<file path="src/rtl/sdram_rr_arbiter.sv">
// Round-robin arbiter sharing one single-word SDRAM controller port among four requesters.
// Optional done-watchdog is built in when ARB_TIMEOUT_EN is defined.
//
// state   | meaning
// IDLE    | no access in flight; arbitrate among iREQ bits
// ISSUE   | strobe and oSDR_* held for the granted port until iSDR_DONE
// RELEASE | access finished; wait for iSDR_DONE to fall before re-arbitrating
module sdram_rr_arbiter #(
  parameter int ASIZE   = 22,
  parameter int DSIZE   = 16,
  parameter int TIMEOUT = 255
) (
  input  logic               iCLK,
  input  logic               iRST_n,
  input  logic [3:0]         iREQ,
  input  logic [3:0]         iWR,
  input  logic [4*ASIZE-1:0] iADDR,
  input  logic [4*DSIZE-1:0] iDATA,
  output logic [3:0]         oACK,
  output logic [DSIZE-1:0]   oDATA,
  output logic [1:0]         oGNT_ID,
  output logic               oTIMEOUT,
  output logic [ASIZE-1:0]   oSDR_ADDR,
  output logic [DSIZE-1:0]   oSDR_DATA,
  output logic               oSDR_RD,
  output logic               oSDR_WR,
  input  logic [DSIZE-1:0]   iSDR_DATA,
  input  logic               iSDR_DONE
);

  typedef enum logic [1:0] {IDLE, ISSUE, RELEASE} state_t;

  state_t     state;
  logic [1:0] last;
  logic [1:0] win;

  // Walk from the farthest candidate to the nearest so the port right after
  // the last winner takes priority; the last winner itself ranks lowest.
  function automatic logic [1:0] rr_pick(input logic [3:0] req, input logic [1:0] prev);
    logic [1:0] idx;
    rr_pick = prev;
    for (int k = 4; k >= 1; k--) begin
      idx = prev + 2'(k);
      if (req[idx]) rr_pick = idx;
    end
  endfunction

  assign win = rr_pick(iREQ, last);

`ifdef ARB_TIMEOUT_EN
  localparam int CNT_W = ($clog2(TIMEOUT + 1) > 8) ? $clog2(TIMEOUT + 1) : 8;
  logic [CNT_W-1:0] cnt;
`else
  // The watchdog limit only matters when the watchdog is built in.
  logic unused_timeout_cfg;
  assign unused_timeout_cfg = ^TIMEOUT;
  assign oTIMEOUT           = 1'b0;
`endif

  always_ff @(posedge iCLK or negedge iRST_n) begin
    if (!iRST_n) begin
      state     <= IDLE;
      last      <= 2'd3;
      oACK      <= '0;
      oDATA     <= '0;
      oGNT_ID   <= '0;
      oSDR_ADDR <= '0;
      oSDR_DATA <= '0;
      oSDR_RD   <= 1'b0;
      oSDR_WR   <= 1'b0;
`ifdef ARB_TIMEOUT_EN
      cnt       <= '0;
      oTIMEOUT  <= 1'b0;
`endif
    end else begin
      oACK <= '0;
`ifdef ARB_TIMEOUT_EN
      oTIMEOUT <= 1'b0;
`endif
      case (state)
        IDLE: begin
          if (|iREQ) begin
            oSDR_WR   <= iWR[win];
            oSDR_RD   <= ~iWR[win];
            oSDR_ADDR <= iADDR[win*ASIZE +: ASIZE];
            oSDR_DATA <= iDATA[win*DSIZE +: DSIZE];
            oGNT_ID   <= win;
            last      <= win;
`ifdef ARB_TIMEOUT_EN
            cnt       <= '0;
`endif
            state     <= ISSUE;
          end
        end
        ISSUE: begin
          if (iSDR_DONE) begin
            oSDR_RD <= 1'b0;
            oSDR_WR <= 1'b0;
            if (oSDR_RD) oDATA <= iSDR_DATA;
            oACK    <= 4'b0001 << oGNT_ID;
            state   <= RELEASE;
          end
`ifdef ARB_TIMEOUT_EN
          // cnt is 0 on the first ISSUE cycle, so TIMEOUT-1 marks the last allowed one.
          else if (cnt == CNT_W'(TIMEOUT - 1)) begin
            oSDR_RD  <= 1'b0;
            oSDR_WR  <= 1'b0;
            oDATA    <= '0;
            oACK     <= 4'b0001 << oGNT_ID;
            oTIMEOUT <= 1'b1;
            state    <= RELEASE;
          end else begin
            cnt <= cnt + 1'b1;
          end
`endif
        end
        RELEASE: begin
          if (!iSDR_DONE) state <= IDLE;
        end
        default: state <= IDLE;
      endcase
    end
  end

endmodule

</file>
<file path="config.mk">
export PLATFORM = asap7
export DESIGN_NAME = sdram_rr_arbiter
export DESIGN_NICKNAME = d
export VERILOG_FILES = /design/src/rtl/sdram_rr_arbiter.sv
export SDC_FILE = /design/constraint.sdc
export NUM_CORES = 1
export LEC_CHECK = 0
export BUFFER_PORTS_ARGS = -buffer_cell BUFx4_ASAP7_75t_R
export CELL_PAD_IN_SITES_DETAIL_PLACEMENT = 0
export CELL_PAD_IN_SITES_GLOBAL_PLACEMENT = 1
export CORE_ASPECT_RATIO = 1.75
export CORE_UTILIZATION = 36
export CORNER = BC
export CTS_CLUSTER_DIAMETER = 8
export CTS_CLUSTER_SIZE = 12
export DETAILED_ROUTE_END_ITERATION = 10
export PLACE_DENSITY = 0.87
export SKIP_CTS_REPAIR_TIMING = 1
export SLEW_MARGIN = 20
export SYNTH_ARGS = -nofsm -noshare
export SYNTH_HDL_FRONTEND = slang
export SYNTH_SLANG_ARGS = --single-unit
export TNS_END_PERCENT = 1
</file>
<file path="constraint.sdc">
# times in ps, capacitances in fF
create_clock -name iCLK -period 254 [get_ports iCLK]
set_input_delay 50.8 -clock iCLK [delete_from_list [all_inputs] [get_ports iCLK]]
set_output_delay 50.8 -clock iCLK [all_outputs]
set_load 5 [all_outputs]
</file>
==> flow_metrics.tcl, run 1 <==
set metrics [dict create \
    p_seq_frac 0.248 \
    synth.largest_area_cell "DFFASRHQNx1" \
    place_inst 892 \
    synth-seq-cells 66 \
    maxSlewHeadroom 0.737 \
    final_area_um2 95.8 \
    layout.nets 952 \
    placeableCoreArea_um2 176 \
    syn_inst 482 \
    synthTopCellsByArea "DFFASRHQNx1 39%, OA211x2 14%, AO221x1 8.8%, AO21x1 7.6%, NAND2x1 5.7%" \
    switching_share 0.415 \
    maxSlewViolCount 0 \
    post-route-util 0.543 \
    via_count 5944 \
    synth_ff_type "DFFASRHQNx1" \
    critPathLaunchType "flip-flop" \
    htreeDepth 3 \
    clk_path_buf_depth 2 \
    avgViaCountPerCell 6.55 \
    ant_nets 0 \
    postPlaceCellArea_um2 94.1 \
    tightest_slew_ps 84.3 \
    grt_overflow 0 \
    synth_warnings 1 \
    grt_pass1_wl_um 3040 \
    grt_start_max_net_pins 47 \
    synth.distinct_cells 31 \
    pwr-share-clk 0.084 \
    cp_cell_sequence "AND2x2 > OR3x1 > NAND3x2 > BUFx3 > AO221x1 > OA211x2" \
    finClkSkew_ps 3.07 \
    antenna_cells 0 \
    power.share.combinational 0.668 \
    endpoint_kind "flip-flop" \
    p_per_area_mw_per_mm2 35200 \
    die_w_um 12.1 \
    crit_required_ps 288 \
    cts_buffers 9 \
    initial_core_util 0.365 \
    stdcell_count 908 \
    root_buffer "BUFx4" \
    ys_async_sr_fraction 1.00 \
    io_pins 242 \
    finalSetupViolCount 0 \
    area_growth_syn_to_layout_pct 49.0 \
    hp-class "input pin to asynchronous set/reset pin" \
    rows 65 \
    wl_m2_um 593 \
    p_total_w 0.00337 \
    cts_tree "built" \
    cts.sink_count 66 \
    dr.pass1.iters 5 \
    avgSynthCellArea_um2 0.133 \
    hold_viol_final 0 \
    p_leak_nw 52.6 \
    drv_cap 0 \
    power_report.internal_total_w 0.00197 \
    drt_iter0_markers 207 \
    crit_type "flip-flop to flip-flop" \
    crit_arrival_ps 259 \
    n_fill_cell 940 \
    insertion_delay_ps 46 \
    grt_pass1_vias 5935 \
    synth_area_um2 64.3 \
    port_buffers 240 \
    slowest_delay_ps 54 \
    gp_congestion 0.579 \
    vdd_drop_max_v 0.00987 \
    drc 0 \
    wl_um 1970 \
    drive_above_1_share 0.544 \
    fin_crit_sh 0.887 \
    crit_fanout 22 \
    dr_wl_m4_um 215 \
    avgRoutedWirePerCell_um 2.17 \
    p_switching_w 0.00140 \
    synth-seq-area-share 0.389 \
    dr_wl_m3_um 982 \
    status "completed" \
    tns_ps 0 \
    die-area_um2 238 \
    die_h_um 19.7 \
    fin_crit_ps 225 \
    max_freq_mhz 4440 \
    clk_pin_slew_worst_paths_ps 18 \
    cp_slowest_cell "DFFASRHQNx1" \
    rsz0062_at_grt "false" \
    dp_hpwl_um 1580 \
    synth_top_area_frac 0.389 \
    track_usage 0.100 \
]
-- critical path, delay by kind of cell (launching register included) --
kind / cells / cell delay (ps)
AND/OR/NAND/NOR: 3 / 80
AO/OA/AOI/OAI: 2 / 42
flip-flops: 1 / 54
buffers and inverters: 1 / 26
-- through the flow --
stage | setup WS (ps) | hold WS (ps)
after CTS | 32.5 | 10.7
after floorplan | 56.7 | 25.0
final | 28.6 | 9.18
after global placement | 24.9 | 42.8
after global routing | 24.1 | 7.87
after detailed placement | 21.9 | 43.4
-- power groups by stage --
stage / clock [W] / combinational (W) / sequential [W]
floorplan: 0 / 0.00170 / 0.000831
CTS: 0.000289 / 0.00226 / 0.000837
finish: 0.000284 / 0.00225 / 0.000836
global route: 0.000299 / 0.00233 / 0.000847
global placement: 0 / 0.00223 / 0.000845
detailed placement: 0 / 0.00225 / 0.000848
-- cells in the final DEF (no fill, tap or decap), types with 2 or more instances in the layout --
master and count:
OA21x2 18, OA211x2 77, NAND2x1 42, AO21x1 56, BUFx6f 4, AO221x1 39
BUFx3 15, AOI211x1 2, AND2x2 40, INVx1 66, DFFASRHQNx1 66, NOR2x1 2
OR3x1 2, NAND3x2 2, AOI21x1 2, BUFx4 249, OR2x2 2, INVx4 3
TIEHIx1 66, AND3x1 7, OAI21x1 3
-- cells by family after synthesis --
kind of cell,share of synthesized area
AOI/OAI and AO/OA,0.361
xor gates and xnor gates,0.00249
buffers and inverters,0.102
DFF,0.389
other,0.00136
and+or+nand+nor,0.143
-- synthesized netlist by cell type, types with 2 or more instances --
library cell and n:
OA211x2 77, DFFASRHQNx1 66, INVx1 66, AO21x1 56, NAND2x1 42, AND2x2 40, AO221x1 39, BUFx2 28
OA21x2 18, BUFx3 14, AND3x1 7, OAI21x1 3, AOI211x1 2, AOI21x1 2, BUFx4f 2, NAND3x2 2
NOR2x1 2, OR2x2 2, OR3x1 2
-- per-layer routing --
metal	part of all wire	global-route usage	vias to the layer above
M1	-	-	2226
M3	0.50	0.209	473
M7	0	0	-
M5	0.093	0.0557	0
M6	0	0	0
M4	0.11	0.0359	144
M2	0.30	0.189	3101
-- state kept, by name, summed over array words and instances, names as in the netlist --
signal and cells:
last 2, oACK 4, oDATA 16, oGNT_ID 2
oSDR_ADDR 22, oSDR_DATA 16, oSDR_RD 1, oSDR_WR 1
state 2
-- path summary, 6_finish.rpt --
| check | startpoint | end | slack [ps] | cells past startpoint |
|---|---|---|---|---|
| setup / recovery | last[0] | oSDR_ADDR[11] | 29 | 6 |
| setup reg to reg | last[0] | oSDR_ADDR[11] | 29 | 6 |
| hold / removal | iRST_n | oSDR_ADDR[6] | 9 | 1 |
| max in group asynchronous | iRST_n | oSDR_ADDR[21] | 178 | 2 |
| hold reg to reg | oGNT_ID[1] | oACK[1] | 42 | 1 |
| min in group iCLK | iSDR_DONE | state[0] | 14 | 2 |
-- final cells by class --
cell class              count  area, µm²  area share
inverters                  67       2.95      0.0308
tie cells                  67       2.93      0.0306
multi-input cells         302       32.6       0.340
repair buffers            260       26.8       0.280
clock inverters             5      0.437     0.00457
well taps                 130       3.79      0.0396
flip-flops and latches     66       25.0       0.261
clock buffers              11       1.22      0.0128
(Power assumes the default switching activity.)
==> inputs of run 2 (changes only) <==
--- a/config.mk
+++ b/config.mk
@@ -5,16 +5,17 @@
 export SDC_FILE = /design/constraint.sdc
 export NUM_CORES = 1
 export LEC_CHECK = 0
+export ABC_AREA = 1
 export BUFFER_PORTS_ARGS = -buffer_cell BUFx4_ASAP7_75t_R
 export CELL_PAD_IN_SITES_DETAIL_PLACEMENT = 0
 export CELL_PAD_IN_SITES_GLOBAL_PLACEMENT = 1
 export CORE_ASPECT_RATIO = 1.75
-export CORE_UTILIZATION = 36
+export CORE_UTILIZATION = 37
 export CORNER = BC
 export CTS_CLUSTER_DIAMETER = 8
 export CTS_CLUSTER_SIZE = 12
 export DETAILED_ROUTE_END_ITERATION = 10
-export PLACE_DENSITY = 0.87
+export PLACE_DENSITY = 0.88
 export SKIP_CTS_REPAIR_TIMING = 1
 export SLEW_MARGIN = 20
 export SYNTH_ARGS = -nofsm -noshare
==> run 2 against run 1 <==
  * The flow now finishes with violations (setup timing)
  * Highest routed layer unchanged
  * Clock-buffer cell count shrank 1
  * Critical path type unchanged
  * Final area is 14% higher
  * Worst hold slack got worse by 2.2 ps
  * Register-to-register slack got worse by 40 ps
==> flow_metrics.tcl, run 2 <==
set metrics [dict create \
    io_pins 242 \
    synth_area_um2 73.9 \
    layout.nets 1126 \
    finalSetupViolCount 37 \
    rows 68 \
    synth_xor_area_frac 0.00237 \
    finClkSkew_ps 3.62 \
    gp_congestion 0.541 \
    synth.largest_area_cell "DFFASRHQNx1" \
    antenna_cells 0 \
    synth_most_common_cell "AOI21x1" \
    rsz0062_at_grt "true" \
    avgRoutedWirePerCell_um 2.01 \
    synth_fa_ha_area_frac 0 \
    insertion_delay_ps 48 \
    synth_comb_area_leader "compound AO/OA/AOI/OAI gates" \
    grt_pass1_vias 6513 \
    drc 0 \
    initial_core_util 0.378 \
    n_fill_cell 1103 \
    final_area_um2 109 \
    setup_ws_ps -11.5 \
    post-route-util 0.557 \
    ant_nets 0 \
    synth-simple-area-share 0.215 \
    clk_pin_slew_worst_paths_ps 20 \
    syn_inst 632 \
    maxSlewHeadroom 0.700 \
    tightest_slew_ps 96.1 \
    dp_hpwl_um 1710 \
    via_count 6650 \
    top_regs "oSDR_ADDR x22, oDATA x16, oSDR_DATA x16" \
    largest_register_ffs 22 \
    area_growth_syn_to_layout_pct 47.2 \
    port_buffers 240 \
    wl_um 2180 \
    postPlaceCellArea_um2 106 \
    crit_arrival_ps 299 \
    endpoint_kind "flip-flop" \
    fin_crit_sh 1.05 \
    synth.distinct_cells 26 \
    synth_warnings 1 \
    final_common_cell "BUFx4" \
    cts.sink_count 66 \
    synth-seq-area-share 0.339 \
    hold_viol_final 0 \
    clk_path_buf_depth 2 \
    tns_ps -214 \
    largest-register "oSDR_ADDR" \
    grt_pass1_wl_um 3340 \
    drive_above_1_share 0.334 \
    synth-seq-cells 66 \
    synth_compound_area_frac 0.324 \
    maxSlewViolCount 0 \
    avgViaCountPerCell 6.11 \
    drt_iter0_markers 74 \
    die_w_um 12.7 \
    grt_overflow 0 \
    die-area_um2 262 \
    multi_input_area_um2 40.5 \
    dr.pass1.iters 4 \
    synth_top_area_frac 0.339 \
    htreeDepth 3 \
    die_h_um 20.7 \
    fin_crit_ps 266 \
    seqCellArea_um2 25.0 \
    critPathLaunchType "flip-flop" \
    post-place-ws_ps -4.78 \
    violations "setup timing" \
    yosys-top-cells-count "119 x AOI21x1, 113 x INVx1, 99 x AO21x1, 84 x NAND2x1, 66 x DFFASRHQNx1" \
    root_buffer "BUFx4" \
    ys_async_sr_fraction 1.00 \
    drv_cap 0 \
    r2r_setup_slack_ps -12 \
    synth_ff_type "DFFASRHQNx1" \
    cts_buffers 9 \
    status "finished, violations left" \
    crit_type "flip-flop to flip-flop" \
    avgSynthCellArea_um2 0.117 \
    synthTopCellsByArea "DFFASRHQNx1 34%, AOI21x1 19%, AO21x1 12%, NAND2x1 9.9%, NOR2x1 6.9%" \
    crit_required_ps 288 \
    track_usage 0.101 \
    hp-class "input pin to asynchronous set/reset pin" \
    grt_start_max_net_pins 43 \
    final_cell_mix "249 x BUFx4, 119 x AOI21x1, 111 x INVx1" \
    crit_fanout 42 \
    placeableCoreArea_um2 195 \
    cts_tree "built" \
    max_freq_mhz 3770 \
]
-- run 2: through the flow --
stage	hold slack, ps	instances
global route	5.76	1088
CTS	7.93	1081
floorplan	25.0	697
global placement	45.0	1065
detailed placement	45.7	1065
finish	7.01	1088
-- run 2: worst paths after layout --
kind / depth (start not counted) / endpoint / from
worst max-delay path: 11 / oSDR_ADDR[21] / last[0]
worst min-delay path: 1 / oSDR_DATA[10] / iRST_n
worst max register to register: 11 / oSDR_ADDR[21] / last[0]
worst min register to register: 1 / oACK[1] / oGNT_ID[1]
max in group asynchronous: 2 / oDATA[4] / iRST_n
min in group iCLK: 2 / oACK[3] / iSDR_DONE
-- run 2: routing by layer --
layer / wire length, µm / global-route usage / vias to the layer above
M4: 196 / 0.0291 / 159
M6: 0 / 0 / 0
M1: - / - / 2563
M7: 0 / 0 / -
M2: 649 / 0.187 / 3478
M3: 1140 / 0.219 / 450
M5: 197 / 0.0567 / 0
-- run 2: layout make-up --
class,count,area share
sequential,66,0.230
multi-input combinational,405,0.372
inverter,116,0.0477
timing repair buffer,282,0.269
clock inverter,6,0.00710
tie,67,0.0269
clock buffer,10,0.0106
tap,136,0.0364
-- run 2: cell families after synthesis --
kind of cell           count (synthesis)
AO/OA/AOI/OAI                        230
XOR/XNOR                               1
buffers and inverters                159
flip-flops                            66
other                                  2
AND/OR/NAND/NOR                      174
-- run 2: critical path, cell delays in order (launching register included) --
cell and delay (ps):
DFFASRHQNx1 44, BUFx6f 19, XOR2x1 24, INVx2 13, NOR2x1 15, OAI21x1 16
AOI21x1 18, INVx3 12, BUFx6f 22, AO21x1 22, AOI21x1 10, AOI21x1 9
Power of run 2 is not shown: default switching activity piles up to over one toggle a cycle in this logic, so the estimate is an artifact.
==> inputs of run 3 (changes only) <==
--- a/config.mk
+++ b/config.mk
@@ -6,7 +6,7 @@
 export NUM_CORES = 1
 export LEC_CHECK = 0
 export ABC_AREA = 1
-export BUFFER_PORTS_ARGS = -buffer_cell BUFx4_ASAP7_75t_R
+export BUFFER_PORTS_ARGS = -buffer_cell BUFx2_ASAP7_75t_R
 export CELL_PAD_IN_SITES_DETAIL_PLACEMENT = 0
 export CELL_PAD_IN_SITES_GLOBAL_PLACEMENT = 1
 export CORE_ASPECT_RATIO = 1.75
@@ -15,6 +15,7 @@
 export CTS_CLUSTER_DIAMETER = 8
 export CTS_CLUSTER_SIZE = 12
 export DETAILED_ROUTE_END_ITERATION = 10
+export MAX_ROUTING_LAYER = M5
 export PLACE_DENSITY = 0.88
 export SKIP_CTS_REPAIR_TIMING = 1
 export SLEW_MARGIN = 20
==> constraint.sdc (replaced) <==
# times in ps, capacitances in fF
create_clock -name iCLK -period 254 [get_ports iCLK]
set_input_delay 50.8 -clock iCLK [delete_from_list [all_inputs] [get_ports iCLK]]
set_output_delay 50.8 -clock iCLK [all_outputs]
set_load 0.5 [all_outputs]
==> run 3 against run 2 <==
  * Final cell count decreased by 0.37%
  * Global-route usage increased by 2.6 points
  * Sequential cell count unchanged
  * Sequential share of layout area increased by 1.7 points
  * Critical path type unchanged
  * Highest routed layer unchanged
  * Critical endpoint is now oSDR_DATA[10]
  * The flow now finishes without violations
  * Wire length decreased by 4.9%
  * Maximum frequency increased by 4.6%
==> flow_metrics.tcl, run 3 (synthesized netlist as in run 2, its figures left out) <==
set metrics [dict create \
    status "completed" \
    io_pins 242 \
    grt_start_max_net_pins 43 \
    drt_iter0_markers 80 \
    htreeDepth 3 \
    crit_start "last[0]" \
    track_usage 0.127 \
    avgRoutedWirePerCell_um 1.92 \
    rows 68 \
    avgViaCountPerCell 5.99 \
    layout.nets 1122 \
    drc 0 \
    port_buffers 240 \
    grt_pass1_wl_um 3240 \
    fin_crit_sh 1.00 \
    final_cell_mix "240 x BUFx2, 119 x AOI21x1, 112 x INVx1" \
    use_m3 0.216 \
    final_common_cell "BUFx2" \
    maxSlewHeadroom 0.717 \
    initial_core_util 0.378 \
    multi_input_area_um2 40.2 \
    critPathLaunchType "flip-flop" \
    root_buffer "BUFx4" \
    grt_overflow 0 \
    clk_path_buf_depth 2 \
    gp_congestion 0.586 \
    cts_tree "built" \
    via_count 6488 \
    area_growth_syn_to_layout_pct 37.0 \
    cts_buffers 9 \
    largest_register_ffs 22 \
    dr_wl_m4_um 159 \
    rsz0062_at_grt "true" \
    finalSetupViolCount 0 \
    dr_wl_m3_um 1090 \
    die-area_um2 262 \
    reg2reg_from "last[0]" \
    top_regs "oSDR_ADDR x22, oDATA x16, oSDR_DATA x16" \
    crit_required_ps 287 \
    grt-busiest-layer "M3" \
    fin_crit_ps 254 \
    die_w_um 12.7 \
    largest-register "oSDR_ADDR" \
    drv_cap 0 \
    drive_above_1_share 0.325 \
    grt_pass1_vias 6499 \
    antenna_cells 0 \
    dr.pass1.iters 4 \
    m4_usage 0.0249 \
    grtUsagem2 0.180 \
    insertion_delay_ps 48 \
    hp-class "input pin to asynchronous set/reset pin" \
    crit_type "flip-flop to flip-flop" \
    finClkSkew_ps 3.04 \
    die_h_um 20.7 \
    endpoint_kind "flip-flop" \
    ant_nets 0 \
    crit_arrival_ps 287 \
    dp_hpwl_um 1700 \
    wl_um 2080 \
    wl_m2_um 660 \
    seqCellArea_um2 25.0 \
    final_area_um2 101 \
    cts.sink_count 66 \
    placeableCoreArea_um2 195 \
    clk_pin_slew_worst_paths_ps 18 \
    max_freq_mhz 3940 \
    tightest_slew_ps 90.5 \
    maxSlewViolCount 0 \
    postPlaceCellArea_um2 99.4 \
    n_fill_cell 1152 \
    hold_viol_final 0 \
    crit_fanout 18 \
]
run 3: cell types whose count changed in the layout (fill, tap and decap cells not counted), sizes merged:
cell,delta
BUF,-3
CKINVDC,-1
run 3: worst max-delay path, cell delays in order, from the launching register on:
cell,delay [ps]
DFFASRHQNx1,48
BUFx6f,20
INVx3,10
NAND2x2,8
NAND2x2,11
NOR2x1,17
OAI21x1,18
AOI21x1,18
NOR2x2,22
BUFx6f,26
NAND2x1,9
AO21x1,17
AOI21x1,9
run 3: through the flow:
step / hold slack, ps / setup TNS, ps / worst slack [ps] / util / instances
2_1_floorplan: 25.0 / -212 / -8.44 / - / 697
5_1_grt: 10.2 / -185 / -7.52 / 0.519 / 1084
4_1_cts: 11.6 / -116 / -7.72 / 0.518 / 1084
6_report: 11.8 / 0 / 0.0600 / 0.519 / 1084
3_5_place_dp: 47.1 / -8.68 / -3.68 / 0.509 / 1068
3_3_place_gp: 46.4 / -3.02 / -2.04 / 0.509 / 1068
run 3: final timing paths:
check / cells past startpoint / end / slack, ps
hold / removal: 1 / oSDR_DATA[12] / 12
max in group asynchronous: 2 / oDATA[1] / 181
hold reg to reg: 1 / oACK[0] / 46
min in group iCLK: 2 / oACK[2] / 21
setup reg to reg: 12 / oSDR_DATA[10] / 0.06
setup / recovery: 12 / oSDR_DATA[10] / 0.06
run 3: routing by layer:
metal	part of all wire	vias up
M7	0	-
M6	0	0
M5	0.079	0
M4	0.077	162
M3	0.53	402
M2	0.32	3369
M1	-	2555
run 3: cell type report:
type                    count  area share
tie cells                  67      0.0289
clock inverters             5     0.00446
well taps                 136      0.0392
clock buffers              11      0.0125
inverters                 116      0.0510
flip-flops and latches     66       0.247
multi-input cells         405       0.397
repair buffers            278       0.220
Power of run 3 is left out for the same reason.
